===== config.mk =====
export PLATFORM = asap7
export DESIGN_NAME = sine_pwm_dac_flat
export DESIGN_NICKNAME = d
export VERILOG_FILES = /design/src/rtl/sine_pwm_dac_if.sv /design/src/rtl/sine_pwm_dac.sv /design/src/flat_wrapper.sv
export SDC_FILE = /design/constraint.sdc
export NUM_CORES = 1
export LEC_CHECK = 0
export CAP_MARGIN = 10
export CORE_ASPECT_RATIO = 1.2
export CORE_UTILIZATION = 50
export CORNER = TC
export CTS_CLUSTER_SIZE = 24
export DETAILED_ROUTE_END_ITERATION = 12
export DONT_BUFFER_PORTS = 1
export GPL_TIMING_DRIVEN = 0
export PLACE_DENSITY = 0.68
export REMOVE_ABC_BUFFERS = 1
export SYNTH_ARGS = -nofsm -noshare
export SYNTH_HDL_FRONTEND = slang
export SYNTH_SLANG_ARGS = --single-unit

===== constraint.sdc =====
# times in ps, capacitances in fF
create_clock -name clk -period 996 [get_ports clk]
set_clock_uncertainty 15 [all_clocks]
set_input_delay 199.2 -clock clk [delete_from_list [all_inputs] [get_ports clk]]
set_output_delay 199.2 -clock clk [all_outputs]
set_load 5 [all_outputs]

===== src/rtl/sine_pwm_dac_if.sv =====
// Sample stream handshake between the sine LUT producer and the PWM DAC.
// The producer holds sample_in/sample_valid; the DAC answers with sample_ready.
interface sine_pwm_dac_if #(
   parameter int WIDTH = 16
);
   logic [WIDTH-1:0] sample_in;
   logic             sample_valid;
   logic             sample_ready;

   modport master (
      output sample_in,
      output sample_valid,
      input  sample_ready
   );

   modport slave (
      input  sample_in,
      input  sample_valid,
      output sample_ready
   );
endinterface


===== src/rtl/sine_pwm_dac.sv =====
// Sample-to-PWM converter: one PWM period of 2^PWM_BITS cycles per accepted sample,
// with a one-entry holding buffer and saturating starvation (underrun) counting.
module sine_pwm_dac #(
   parameter int WIDTH    = 16,
   parameter int PWM_BITS = 8
) (
   input  logic          clk,
   input  logic          rst_n,
   input  logic          enable,
   sine_pwm_dac_if.slave smp,
   output logic          pwm_out,
   output logic          period_start,
   output logic          underrun,
   output logic [15:0]   underrun_count
);

   localparam logic [PWM_BITS-1:0] K_LAST = {PWM_BITS{1'b1}};
   localparam logic [PWM_BITS-1:0] K_ZERO = {PWM_BITS{1'b0}};
   localparam logic [PWM_BITS-1:0] K_ONE  = PWM_BITS'(1'b1);

   typedef enum logic {
      ST_IDLE = 1'b0,
      ST_RUN  = 1'b1
   } state_e;

   state_e              state_q, state_d;
   logic [PWM_BITS-1:0] k_q, k_d;
   logic [PWM_BITS-1:0] duty_q, duty_d;
   logic [PWM_BITS-1:0] buf_q, buf_d;
   logic                buf_full_q, buf_full_d;
   logic                ready_q, ready_d;
   logic                pwm_q, pwm_d;
   logic                pstart_q, pstart_d;
   logic                under_q, under_d;
   logic [15:0]         ucount_q, ucount_d;

   logic accept_s;
   logic load_s;
   logic boundary_s;
   logic underrun_s;
   logic run_s;
   logic unused_lsbs_s;

   // Only the duty field of each sample matters; the remaining bits are dropped here.
   assign unused_lsbs_s = ^smp.sample_in;

   // State and registered-output update with synchronous active-low reset.
   always_ff @(posedge clk) begin
      if (!rst_n) begin
         state_q    <= ST_IDLE;
         k_q        <= K_ZERO;
         duty_q     <= K_ZERO;
         buf_q      <= K_ZERO;
         buf_full_q <= 1'b0;
         ready_q    <= 1'b0;
         pwm_q      <= 1'b0;
         pstart_q   <= 1'b0;
         under_q    <= 1'b0;
         ucount_q   <= 16'h0000;
      end else begin
         state_q    <= state_d;
         k_q        <= k_d;
         duty_q     <= duty_d;
         buf_q      <= buf_d;
         buf_full_q <= buf_full_d;
         ready_q    <= ready_d;
         pwm_q      <= pwm_d;
         pstart_q   <= pstart_d;
         under_q    <= under_d;
         ucount_q   <= ucount_d;
      end
   end

   // Next-state logic: period counter, buffer handshake, duty reload and underrun count.
   always_comb begin
      state_d    = state_q;
      k_d        = k_q;
      load_s     = 1'b0;
      underrun_s = 1'b0;
      accept_s   = smp.sample_valid && ready_q;
      boundary_s = (state_q == ST_RUN) && (k_q == K_LAST);

      case (state_q)
         ST_IDLE: begin
            k_d = K_ZERO;
            if (buf_full_q && enable) begin
               state_d = ST_RUN;
               load_s  = 1'b1;
            end else begin
               state_d = ST_IDLE;
            end
         end
         ST_RUN: begin
            k_d = k_q + K_ONE;
            if (boundary_s) begin
               // enable only matters here, so a mid-period drop lets the period finish
               if (!enable) begin
                  state_d = ST_IDLE;
                  k_d     = K_ZERO;
               end else if (buf_full_q) begin
                  load_s = 1'b1;
               end else begin
                  underrun_s = 1'b1;
               end
            end else begin
               state_d = ST_RUN;
            end
         end
         default: begin
            state_d = ST_IDLE;
            k_d     = K_ZERO;
         end
      endcase

      if (load_s) begin
         duty_d = buf_q;
      end else begin
         duty_d = duty_q;
      end

      if (accept_s) begin
         buf_d = smp.sample_in[WIDTH-1 -: PWM_BITS];
      end else begin
         buf_d = buf_q;
      end

      // load and accept never coincide: ready is low whenever the buffer is loadable
      buf_full_d = (buf_full_q && !load_s) || accept_s;

      if (underrun_s && (ucount_q != 16'hFFFF)) begin
         ucount_d = ucount_q + 16'h0001;
      end else begin
         ucount_d = ucount_q;
      end
   end

   // Output decode from the next state so every output is a flop.
   always_comb begin
      run_s = (state_d == ST_RUN);
      if (run_s) begin
         pstart_d = (k_d == K_ZERO);
         pwm_d    = (k_d < duty_d);
         under_d  = underrun_s;
      end else begin
         pstart_d = 1'b0;
         pwm_d    = 1'b0;
         under_d  = 1'b0;
      end
      ready_d = !buf_full_d;
   end

   assign smp.sample_ready = ready_q;
   assign pwm_out          = pwm_q;
   assign period_start     = pstart_q;
   assign underrun         = under_q;
   assign underrun_count   = ucount_q;

endmodule

===== src/flat_wrapper.sv =====
// flat-port wrapper written by rule: the top's interface ports become plain ports
module sine_pwm_dac_flat 
#(
   parameter int WIDTH    = 16,
   parameter int PWM_BITS = 8
)
  (clk, rst_n, enable, pwm_out, period_start, underrun, underrun_count, smp_sample_in, smp_sample_valid, smp_sample_ready);
  sine_pwm_dac_if #(.WIDTH(WIDTH)) smp_i ();
  input  logic clk;
  input  logic rst_n;
  input  logic enable;
  output logic pwm_out;
  output logic period_start;
  output logic underrun;
  output logic [15:0] underrun_count;
  input wire logic [$bits(smp_i.sample_in)-1:0] smp_sample_in;
  input wire logic [$bits(smp_i.sample_valid)-1:0] smp_sample_valid;
  output wire logic [$bits(smp_i.sample_ready)-1:0] smp_sample_ready;
  assign smp_i.sample_in = smp_sample_in;
  assign smp_i.sample_valid = smp_sample_valid;
  assign smp_sample_ready = smp_i.sample_ready;
  sine_pwm_dac #(.WIDTH(WIDTH), .PWM_BITS(PWM_BITS)) u_core (.clk(clk), .rst_n(rst_n), .enable(enable), .smp(smp_i), .pwm_out(pwm_out), .period_start(period_start), .underrun(underrun), .underrun_count(underrun_count));
endmodule

==> out/metrics.cfg, run 1 <==
[timing]
fmax_mhz = 2470
setup_violations = 0
fin_tns_setup_ps = 0
finalHoldViolCount = 0
worst_pin_slew_ps = 146
min_period_ps = 404
relSlewSlack_pct = 54.2
rsz0062_at_grt = false
fin_crit_sh_pct = 40.6
drv_slew = 0
layout_setup_ws_ps = 592

[clocking]
numCtsBuffers = 5
clock-sinks = 46
path_clk_slew_ps = 42
post_cts_resized = 0
cts.path.max_buffers = 2
cts_setup_buffers = 0
cts_tree = done
clockRootBuffer = BUFx2
htreeDepth = 2
clk_latency_ps = 56
ctsHoldBuffers = 0

[grt]
grt_pass1_wl_um = 776
overflow = 0
grt_pass1_vias = 1793
grt_util_all_layers_pct = 5.93
grt_max_degree = 37

[floorplanning]
start_util_pct = 51.2
fp.dieH_um = 10.8
core_um2 = 63.0
dieWidth_um = 9.33
rows = 32
io_pins = 40
die-area_um2 = 101

[final_layout]
layout_commonest_cell = DFFHQNx1
drive_above_1_share_pct = 30.7
final_cell_mix = DFFHQNx1, INVx1, AND3x1
n_fill_cell = 349
utilization_pct = 54.2
diodes = 0
finalNetCount = 257
syn_to_final_growth_pct = 5.83
final_cells = 302

[power_and_ir_drop]
leakagePower_nw = 30.1
clkPwrFrac_pct = 31.0
power_frac_seq_pct = 60.3
power_switching_w = 0.0000223
irDropWorstVdd_uv = 650
power_frac_comb_pct = 8.7
powerDensity_nw_per_um2 = 2770
p_sw_share_pct = 23.5
power.internal_w = 0.0000723

[synthesis]
ys_types = 39
ys_seq_area_share_pct = 41.6
yosys_register_bits = 46
synthTopCellsByArea = DFFHQNx1, AND3x1, AND2x2
synth_top_area_cell = DFFHQNx1
synth_top_area_share_pct = 41.6
syn_area_um2 = 32.3
syn_inst = 239
ys_warn_count = 1
syn_area_per_cell_um2 = 0.135

[min_path]
hold_path.class = register to register
hp-start = u_core.underrun_count[15]
whs_path_depth = 1
min_to = u_core.underrun_count[15]

[drt]
drc_errors = 0
routed_wirelength_um = 485
firstDrtPassIters = 4
wl_per_cell_um = 1.61
vias = 1962
via_per_inst = 6.50
drt_iter0_markers = 25
ant_nets = 0

[place]
io_buffers = 0
dp_slack_ps = 552
place_congestion = 0.497
dp.cells = 294
dp_hpwl_um = 340

[critical_path]
reg2reg_from = u_core.k_q[1]
required_ps = 1027
cp_num_buf_inv = 0
path_class = register to register
rrSetupSlack_ps = 592
cpLargestDelayFamily = compound AO/OA/AOI/OAI gates
path_cells = OR4x2 -> OAI21x1 -> NAND2x2 -> AO22x1 -> AO222x2 -> OA211x2 -> AOI21x1
start_kind = register
cp-end-kind = register
crit_fanout = 15
worstPathArrival_ps = 435
r2r_end = u_core.pwm_out
slowest_delay_ps = 76
r2r_cells = 7
crit_path_top_delay_cell = DFFHQNx1

[run]
cap_violations = 0

[run_status]
outcome = finished, final reports clean

layout make-up:
type	count	area [µm²]	area share, %
clock buffers	8	0.758	2.22
inverters	29	1.27	3.71
multi-input cells	155	16.9	49.3
flip-flops and latches	46	13.4	39.3
well taps	64	1.87	5.46
stage by stage:
stage          hold WS [ps]  instance area (µm²)   power, W
2_1_floorplan          40.3                 31.5  0.0000671
3_3_place_gp           44.0                 33.4  0.0000678
3_5_place_dp           44.3                 33.4  0.0000678
4_1_cts                43.2                 34.2  0.0000949
5_1_grt                45.7                 34.2  0.0000968
6_report               43.4                 34.2  0.0000946
cells in the mapped netlist:
master and instances:
AOI211x1 2, AO222x2 1, OR2x4 1, AND3x1 23, OR5x1 3, BUFx2 7
OR5x2 1, NAND2x2 1, OA21x2 4, AO221x2 1, AND4x1 1, OR3x2 1
OR4x1 6, XNOR2x2 6, OAI21x1 6, BUFx3 1, AO21x2 1, OR2x2 6
AND2x2 20, AND3x4 1, OA211x2 12, AO221x1 2, AOI21x1 4, AO21x1 5
AO211x2 2, NOR3x1 2, AND2x6 1, NAND3x1 3, AO22x1 2, OR3x1 6
XOR2x2 3, BUFx6f 1, MAJx2 1, NOR2x1 7, XNOR2x1 1, DFFHQNx1 46
INVx1 29, OR4x2 2, NAND2x1 17
power by group through the flow:
stage | Combinational [W] | Sequential [W] | Clock, W
2_1_floorplan | 0.00000763 | 0.0000595 | 0
3_3_place_gp | 0.00000819 | 0.0000596 | 0
3_5_place_dp | 0.00000824 | 0.0000596 | 0
4_1_cts | 0.00000827 | 0.0000571 | 0.0000296
5_1_grt | 0.00000860 | 0.0000571 | 0.0000310
6_report | 0.00000824 | 0.0000570 | 0.0000293
metal layers:
metal  routed length [µm]  track usage (%)  part of all wire [%]
M7                      0                0                     0
M6                      0                0                     0
M5                     23             1.91                   4.7
M4                     31             2.39                   6.4
M3                    218             11.4                    45
M2                    211             13.3                    44
how the worst max path moves through the flow:
stage                              from                       end  slack [ps]  depth (start not counted)
after floorplan                  enable  u_core.underrun_count[9]         567                          6
after global placement           enable  u_core.underrun_count[9]         553                          6
after detailed placement         enable  u_core.underrun_count[9]         552                          6
after CTS                 u_core.k_q[1]            u_core.pwm_out         595                          7
after global routing      u_core.k_q[1]            u_core.pwm_out         579                          7
final                     u_core.k_q[1]            u_core.pwm_out         592                          7
kinds of logic (layout without fill, tap and decap cells):
| logic type | Yosys count | after routing | share of synthesized area [%] |
|---|---|---|---|
| simple gates | 102 | 102 | 30.6 |
| xor+xnor | 10 | 10 | 5.01 |
| flops | 46 | 46 | 41.6 |
| fa+ha+maj | 1 | 1 | 0.407 |
| compound gates | 42 | 42 | 16.2 |
| buf+inv | 38 | 37 | 6.23 |
flip-flops by register name (all words and copies together), names as in the netlist:
| signal | flops |
|---|---|
| u_core.k_q | 8 |
| u_core.underrun_count | 16 |
| u_core.state_q | 1 |
| u_core.underrun | 1 |
| u_core.duty_q | 8 |
| u_core.pwm_out | 1 |
| u_core.smp.sample_ready | 1 |
| u_core.buf_q | 8 |
| u_core.period_start | 1 |
| u_core.buf_full_q | 1 |
No activity file was read; power rests on OpenSTA's default activity.
==> run 2, diff against run 1 <==
--- a/config.mk
+++ b/config.mk
@@ -5,6 +5,7 @@
 export SDC_FILE = /design/constraint.sdc
 export NUM_CORES = 1
 export LEC_CHECK = 0
+export ABC_AREA = 1
 export CAP_MARGIN = 10
 export CORE_ASPECT_RATIO = 1.2
 export CORE_UTILIZATION = 50
@@ -13,7 +14,7 @@
 export DETAILED_ROUTE_END_ITERATION = 12
 export DONT_BUFFER_PORTS = 1
 export GPL_TIMING_DRIVEN = 0
-export PLACE_DENSITY = 0.68
+export PLACE_DENSITY = 0.7
 export REMOVE_ABC_BUFFERS = 1
 export SYNTH_ARGS = -nofsm -noshare
 export SYNTH_HDL_FRONTEND = slang
==> constraint.sdc (replaced) <==
# times in ps, capacitances in fF
create_clock -name clk -period 357 [get_ports clk]
set_clock_uncertainty 15 [all_clocks]
set_input_delay 71.4 -clock clk [delete_from_list [all_inputs] [get_ports clk]]
set_output_delay 71.4 -clock clk [all_outputs]
set_load 5 [all_outputs]
==> run 2 against run 1 <==
- power grew to 3.2 times the previous value
- maximum frequency grew 18%
- hold slack lost 38 ps
- final cell count grew 26%
- critical endpoint unchanged
- sequential share of layout area shrank 6.4 points
- setup slack lost 580 ps
==> out/metrics.cfg, run 2 <==
[critical_path]
rrSetupSlack_ps = 13  ; -579 ps
worstPathArrival_ps = 373  ; -62 ps
start_kind = register
path_class = register to register
required_ps = 386  ; -641 ps
cp-end-kind = register
crit_fanout = 7  ; -8

[grt]
grt_pass1_wl_um = 1000  ; +29%
overflow = 0  ; unchanged
grt_max_degree = 18  ; -51%
grt_util_all_layers_pct = 6.70  ; +0.77 points
grt_pass1_vias = 2308  ; +29%

[floorplanning]
dieWidth_um = 9.86  ; +5.7%
rows = 34  ; +6.3%
core_um2 = 71.9  ; +14%
io_pins = 40  ; unchanged
start_util_pct = 51.6  ; +0.35 points
fp.dieH_um = 11.4  ; +5.9%
die-area_um2 = 113  ; +12%

[timing]
finalHoldViolCount = 0  ; unchanged
fmax_mhz = 2910  ; +18%
worst_pin_slew_ps = 162  ; +15.5 ps
min_period_ps = 344  ; -60.5 ps
relSlewSlack_pct = 49.4  ; -4.9 points
fin_crit_sh_pct = 96.3  ; +56 points
setup_violations = 0  ; unchanged
whs_ps = 5.60  ; -37.8 ps
rsz0062_at_grt = false
drv_slew = 0  ; unchanged
fin_tns_setup_ps = 0  ; unchanged

[power_and_ir_drop]
irDropWorstVdd_uv = 3480  ; +440%
powerDensity_nw_per_um2 = 7410  ; +170%
leakagePower_nw = 35.0  ; +16%

[drt]
via_per_inst = 6.01  ; -7.5%
vias = 2289  ; +17%
ant_nets = 0  ; unchanged
firstDrtPassIters = 3  ; -1
routed_wirelength_um = 594  ; +22%
drt_iter0_markers = 47  ; +88%
wl_per_cell_um = 1.56  ; -2.9%
drc_errors = 0  ; unchanged

[clocking]
cts.path.max_buffers = 2  ; unchanged
clock-sinks = 46  ; unchanged
numCtsBuffers = 5  ; unchanged
clockRootBuffer = BUFx2
path_clk_slew_ps = 49  ; +8 ps
htreeDepth = 2  ; unchanged
cts_tree = done
clk_latency_ps = 59  ; +2 ps

[synthesis]
synthTopCellsByArea = DFFHQNx1, NAND2x1, NOR2x1
syn_area_per_cell_um2 = 0.124  ; -8.2%
yosys_register_bits = 46  ; unchanged
yosysMostFrequentCell = DFFHQNx1
synth_common_cells = DFFHQNx1, INVx1, NAND2x1, NOR2x1, AOI21x1
synth_top_area_share_pct = 36.2  ; -5.4 points
ys_types = 25  ; -36%
async_reset_ff_share_pct = 0  ; unchanged
syn_inst = 299  ; +25%
syn_area_um2 = 37.1  ; +15%
synthFlopType = DFFHQNx1
synth_top_area_cell = DFFHQNx1
ys_seq_area_share_pct = 36.2  ; -5.4 points
ys_warn_count = 1  ; unchanged

[place]
place_congestion = 0.539  ; +8.4%
postPlaceCellArea_um2 = 38.3  ; +15%
io_buffers = 0  ; unchanged
dp.cells = 358  ; +22%
dp_hpwl_um = 426  ; +25%

[final_layout]
finalNetCount = 332  ; +29%
syn_to_final_growth_pct = 10.3
diodes = 0  ; unchanged
layout_commonest_cell = DFFHQNx1
stdcell_area_um2 = 40.9  ; +20%
final_cells = 381  ; +26%
drive_above_1_share_pct = 22.0  ; -8.6 points
largest_register_ffs = 16  ; unchanged
utilization_pct = 56.9  ; +2.7 points
final_cell_mix = DFFHQNx1, INVx1, NAND2x1

[run]
cap_violations = 0  ; unchanged

[run_status]
outcome = finished, final reports clean

[min_path]
hold_path.class = primary input to register

-- run 2: report_power, final --
part	internal, W	switching, W
Clock	0.0000461	0.0000565
Combinational	0.0000152	0.0000234
Sequential	0.000158	0.00000449
-- run 2: metal layers --
layer	up-vias	track usage [%]	wire length, µm
M7	-	0	0
M6	0	0	0
M4	21	2.72	39
M3	79	14.4	311
M1	979	-	-
M5	0	2.23	22
M2	1210	13.1	220
-- run 2: cells by family after synthesis --
| logic type | count (synthesis) | synth area share (%) |
|---|---|---|
| and+or+nand+nor | 122 | 33.3 |
| DFF | 46 | 36.2 |
| AOI/OAI and AO/OA | 72 | 22.0 |
| buffers and inverters | 58 | 8.18 |
| xor gates and xnor gates | 1 | 0.432 |
-- run 2: layout make-up --
class,instances,area [µm²]
clock buffers,6,0.802
clock inverters,2,0.219
fillers,400,31.0
inverters,49,2.25
multi-input cells,195,20.8
flip-flops and latches,46,13.4
well taps,68,1.98
repair buffers,15,1.40
-- run 2: per-stage QoR --
stage | worst slack (ps) | power [W]
4_1_cts | 5.36 | 0.000303
5_1_grt | 1.01 | 0.000311
6_report | 13.2 | 0.000303
2_1_floorplan | -17.8 | 0.000199
3_5_place_dp | -59.1 | 0.000202
3_3_place_gp | -53.7 | 0.000202
-- run 2: what timing repair did --
item                                    4_1_cts  5_1_grt
hold buffers                                  1        5
gates resized for setup                       1        3
pin swaps                                     1        3
setup buffers                                 7        2
endpoints found under the setup margin        2        7
endpoints found under the hold margin        16        5
-- run 2: worst max-delay path: stages (launching register included) --
cell and delay, ps:
DFFHQNx1 79, NOR2x1 31, NAND2x1 30, OAI21x1 18, BUFx6f 27, AOI21x1 18
INVx1 15, NAND2x1 19, XOR2x2 33, NAND2x2 14, NOR2x1 14, AOI21x1 13
-- run 2: final timing paths --
kind | startpoint | to | cells past startpoint
max | u_core.k_q[4] | u_core.pwm_out | 11
min | smp_sample_in[12] | u_core.buf_q[4] | 1
max reg2reg | u_core.k_q[4] | u_core.pwm_out | 11
min reg2reg | u_core.underrun_count[14] | u_core.underrun_count[14] | 1
==> run 3, diff against run 2 <==
--- a/config.mk
+++ b/config.mk
@@ -14,8 +14,10 @@
 export DETAILED_ROUTE_END_ITERATION = 12
 export DONT_BUFFER_PORTS = 1
 export GPL_TIMING_DRIVEN = 0
+export MAX_ROUTING_LAYER = M5
 export PLACE_DENSITY = 0.7
 export REMOVE_ABC_BUFFERS = 1
+export SLEW_MARGIN = 20
 export SYNTH_ARGS = -nofsm -noshare
 export SYNTH_HDL_FRONTEND = slang
 export SYNTH_SLANG_ARGS = --single-unit
==> run 3 against run 2 <==
- global-route usage up 2.0 points
- final cell count is the same
- clock power about the same
- flip-flop and latch count unchanged
- maximum frequency down 0.10%
- combinational power is essentially flat
- critical path type unchanged
- largest power group unchanged
==> out/metrics.cfg, run 3 (synthesis results as in run 2) <==
[run_status]
outcome = finished, final reports clean

[final_layout]
largest_register_ffs = 16  ; unchanged
drive_above_1_share_pct = 22.0  ; unchanged
n_fill_cell = 400  ; unchanged
seqCellArea_um2 = 13.4  ; unchanged
final_cell_mix = DFFHQNx1, INVx1, NAND2x1
syn_to_final_growth_pct = 10.3  ; unchanged
diodes = 0  ; unchanged
finalNetCount = 332  ; unchanged
multi_input_area_um2 = 20.8  ; unchanged
layout_commonest_cell = DFFHQNx1

[timing]
rsz0062_at_grt = false
drv_slew = 0  ; unchanged
setup_violations = 0  ; unchanged
worst_pin_slew_ps = 164  ; +2.25 ps
finalHoldViolCount = 0  ; unchanged
fin_crit_sh_pct = 96.4  ; +0.097 points
layout_setup_ws_ps = 12.8  ; -0.347 ps
fmax_mhz = 2910  ; -0.10%
relSlewSlack_pct = 48.7  ; -0.70 points
min_period_ps = 344  ; +0.346 ps

[floorplanning]
core_um2 = 71.9  ; unchanged
die-area_um2 = 113  ; unchanged
dieWidth_um = 9.86  ; unchanged
start_util_pct = 51.6  ; unchanged
rows = 34  ; unchanged
io_pins = 40  ; unchanged
fp.dieH_um = 11.4  ; unchanged

[grt]
grt_pass1_vias = 2310  ; +0.087%
overflow = 0  ; unchanged
grt_util_all_layers_pct = 8.74  ; +2.0 points
grt_pass1_wl_um = 1000  ; about the same
grt_max_degree = 18  ; unchanged

[drt]
wl_per_cell_um = 1.56  ; +0.17%
drc_errors = 0  ; unchanged
firstDrtPassIters = 4  ; +1
drt_iter0_markers = 30  ; -36%
ant_nets = 0  ; unchanged
vias = 2320  ; +1.4%
via_per_inst = 6.09  ; +1.4%
routed_wirelength_um = 595  ; +0.17%

[place]
dp_slack_ps = -59.2  ; -0.0921 ps
dp_hpwl_um = 426  ; unchanged
place_congestion = 0.566  ; +5.1%
io_buffers = 0  ; unchanged

[critical_path]
cp-end-kind = register
rrSetupSlack_ps = 13  ; about the same
start_kind = register
worstPathArrival_ps = 373  ; about the same
crit_fanout = 7  ; unchanged
path_class = register to register
required_ps = 386  ; about the same

[power_and_ir_drop]
irDropWorstVdd_uv = 3480  ; about the same
leakagePower_nw = 35.0  ; unchanged
power_w = 0.000304  ; +0.17%
powerDensity_nw_per_um2 = 7420  ; +0.17%

[clocking]
cts_tree = done
clock-sinks = 46  ; unchanged
cts.path.max_buffers = 2  ; unchanged
clockRootBuffer = BUFx2
numCtsBuffers = 5  ; unchanged
clk_latency_ps = 60  ; about the same
path_clk_slew_ps = 51  ; +2 ps
htreeDepth = 2  ; unchanged

[min_path]
hold_path.class = primary input to register

[run]
cap_violations = 0  ; unchanged

run 3: cell counts in the layout (fill, tap and decap cells not counted):
No cell type changed its count.
run 3: path summary, 6_finish.rpt:
| path | cells after the start | from | end |
|---|---|---|---|
| setup reg to reg | 11 | u_core.k_q[4] | u_core.pwm_out |
| hold reg to reg | 1 | u_core.underrun_count[14] | u_core.underrun_count[14] |
| hold / removal | 1 | smp_sample_in[12] | u_core.buf_q[4] |
| setup / recovery | 11 | u_core.k_q[4] | u_core.pwm_out |
run 3: repair_timing:
action / 4_1_cts / 5_1_grt
gates resized for setup: 1 / 3
setup buffers: 7 / 2
pin swaps: 1 / 3
hold buffers: 1 / 5
hold endpoints to repair: 16 / 5
setup endpoints to repair: 2 / 7
cloned: 0 / 0
run 3: layer usage:
layer  GRT usage, %  vias to the layer above  wire length (µm)
M5             2.37                        0                23
M6                -                        0                 0
M1                -                      979                 -
M4             2.43                       21                37
M2             13.4                     1233               224
M7                -                        -                 0
M3             14.3                       87               310
run 3: per-stage QoR:
stage / instance area [µm²] / utilization [%] / cells / hold slack [ps] / setup TNS, ps
final: 40.9 / 56.9 / 381 / 4.75 / 0
after global routing: 40.9 / 56.9 / 381 / -0.0590 / 0
after CTS: 40.2 / 55.9 / 374 / 2.37 / 0
after detailed placement: 38.3 / 53.2 / 358 / 38.7 / -68.8
after global placement: 38.3 / 53.2 / 358 / 38.1 / -60.5
after floorplan: 36.3 / - / 290 / 36.4 / -17.8
run 3: area by class of cell:
class,count,share of cell area [%]
Multi-Input combinational cell,195,50.9
Timing Repair Buffer,15,3.42
Sequential cell,46,32.8
Inverter,49,5.49
Tap cell,68,4.85
Clock buffer,6,1.96
Clock inverter,2,0.535
run 3: where the power goes:
group | leakage (nW) | switching, W | total (W) | internal [W]
sequential | 10.2 | 0.00000450 | 0.000162 | 0.000158
combinational | 23.4 | 0.0000234 | 0.0000386 | 0.0000152
clock | 1.34 | 0.0000570 | 0.000103 | 0.0000461
run 3: worst max-delay path, cell delays in order, from the launching register on:
cell and delay, ps:
DFFHQNx1 79, NOR2x1 31, NAND2x1 30, OAI21x1 18
BUFx6f 27, AOI21x1 18, INVx1 15, NAND2x1 19
XOR2x2 33, NAND2x2 14, NOR2x1 14, AOI21x1 13
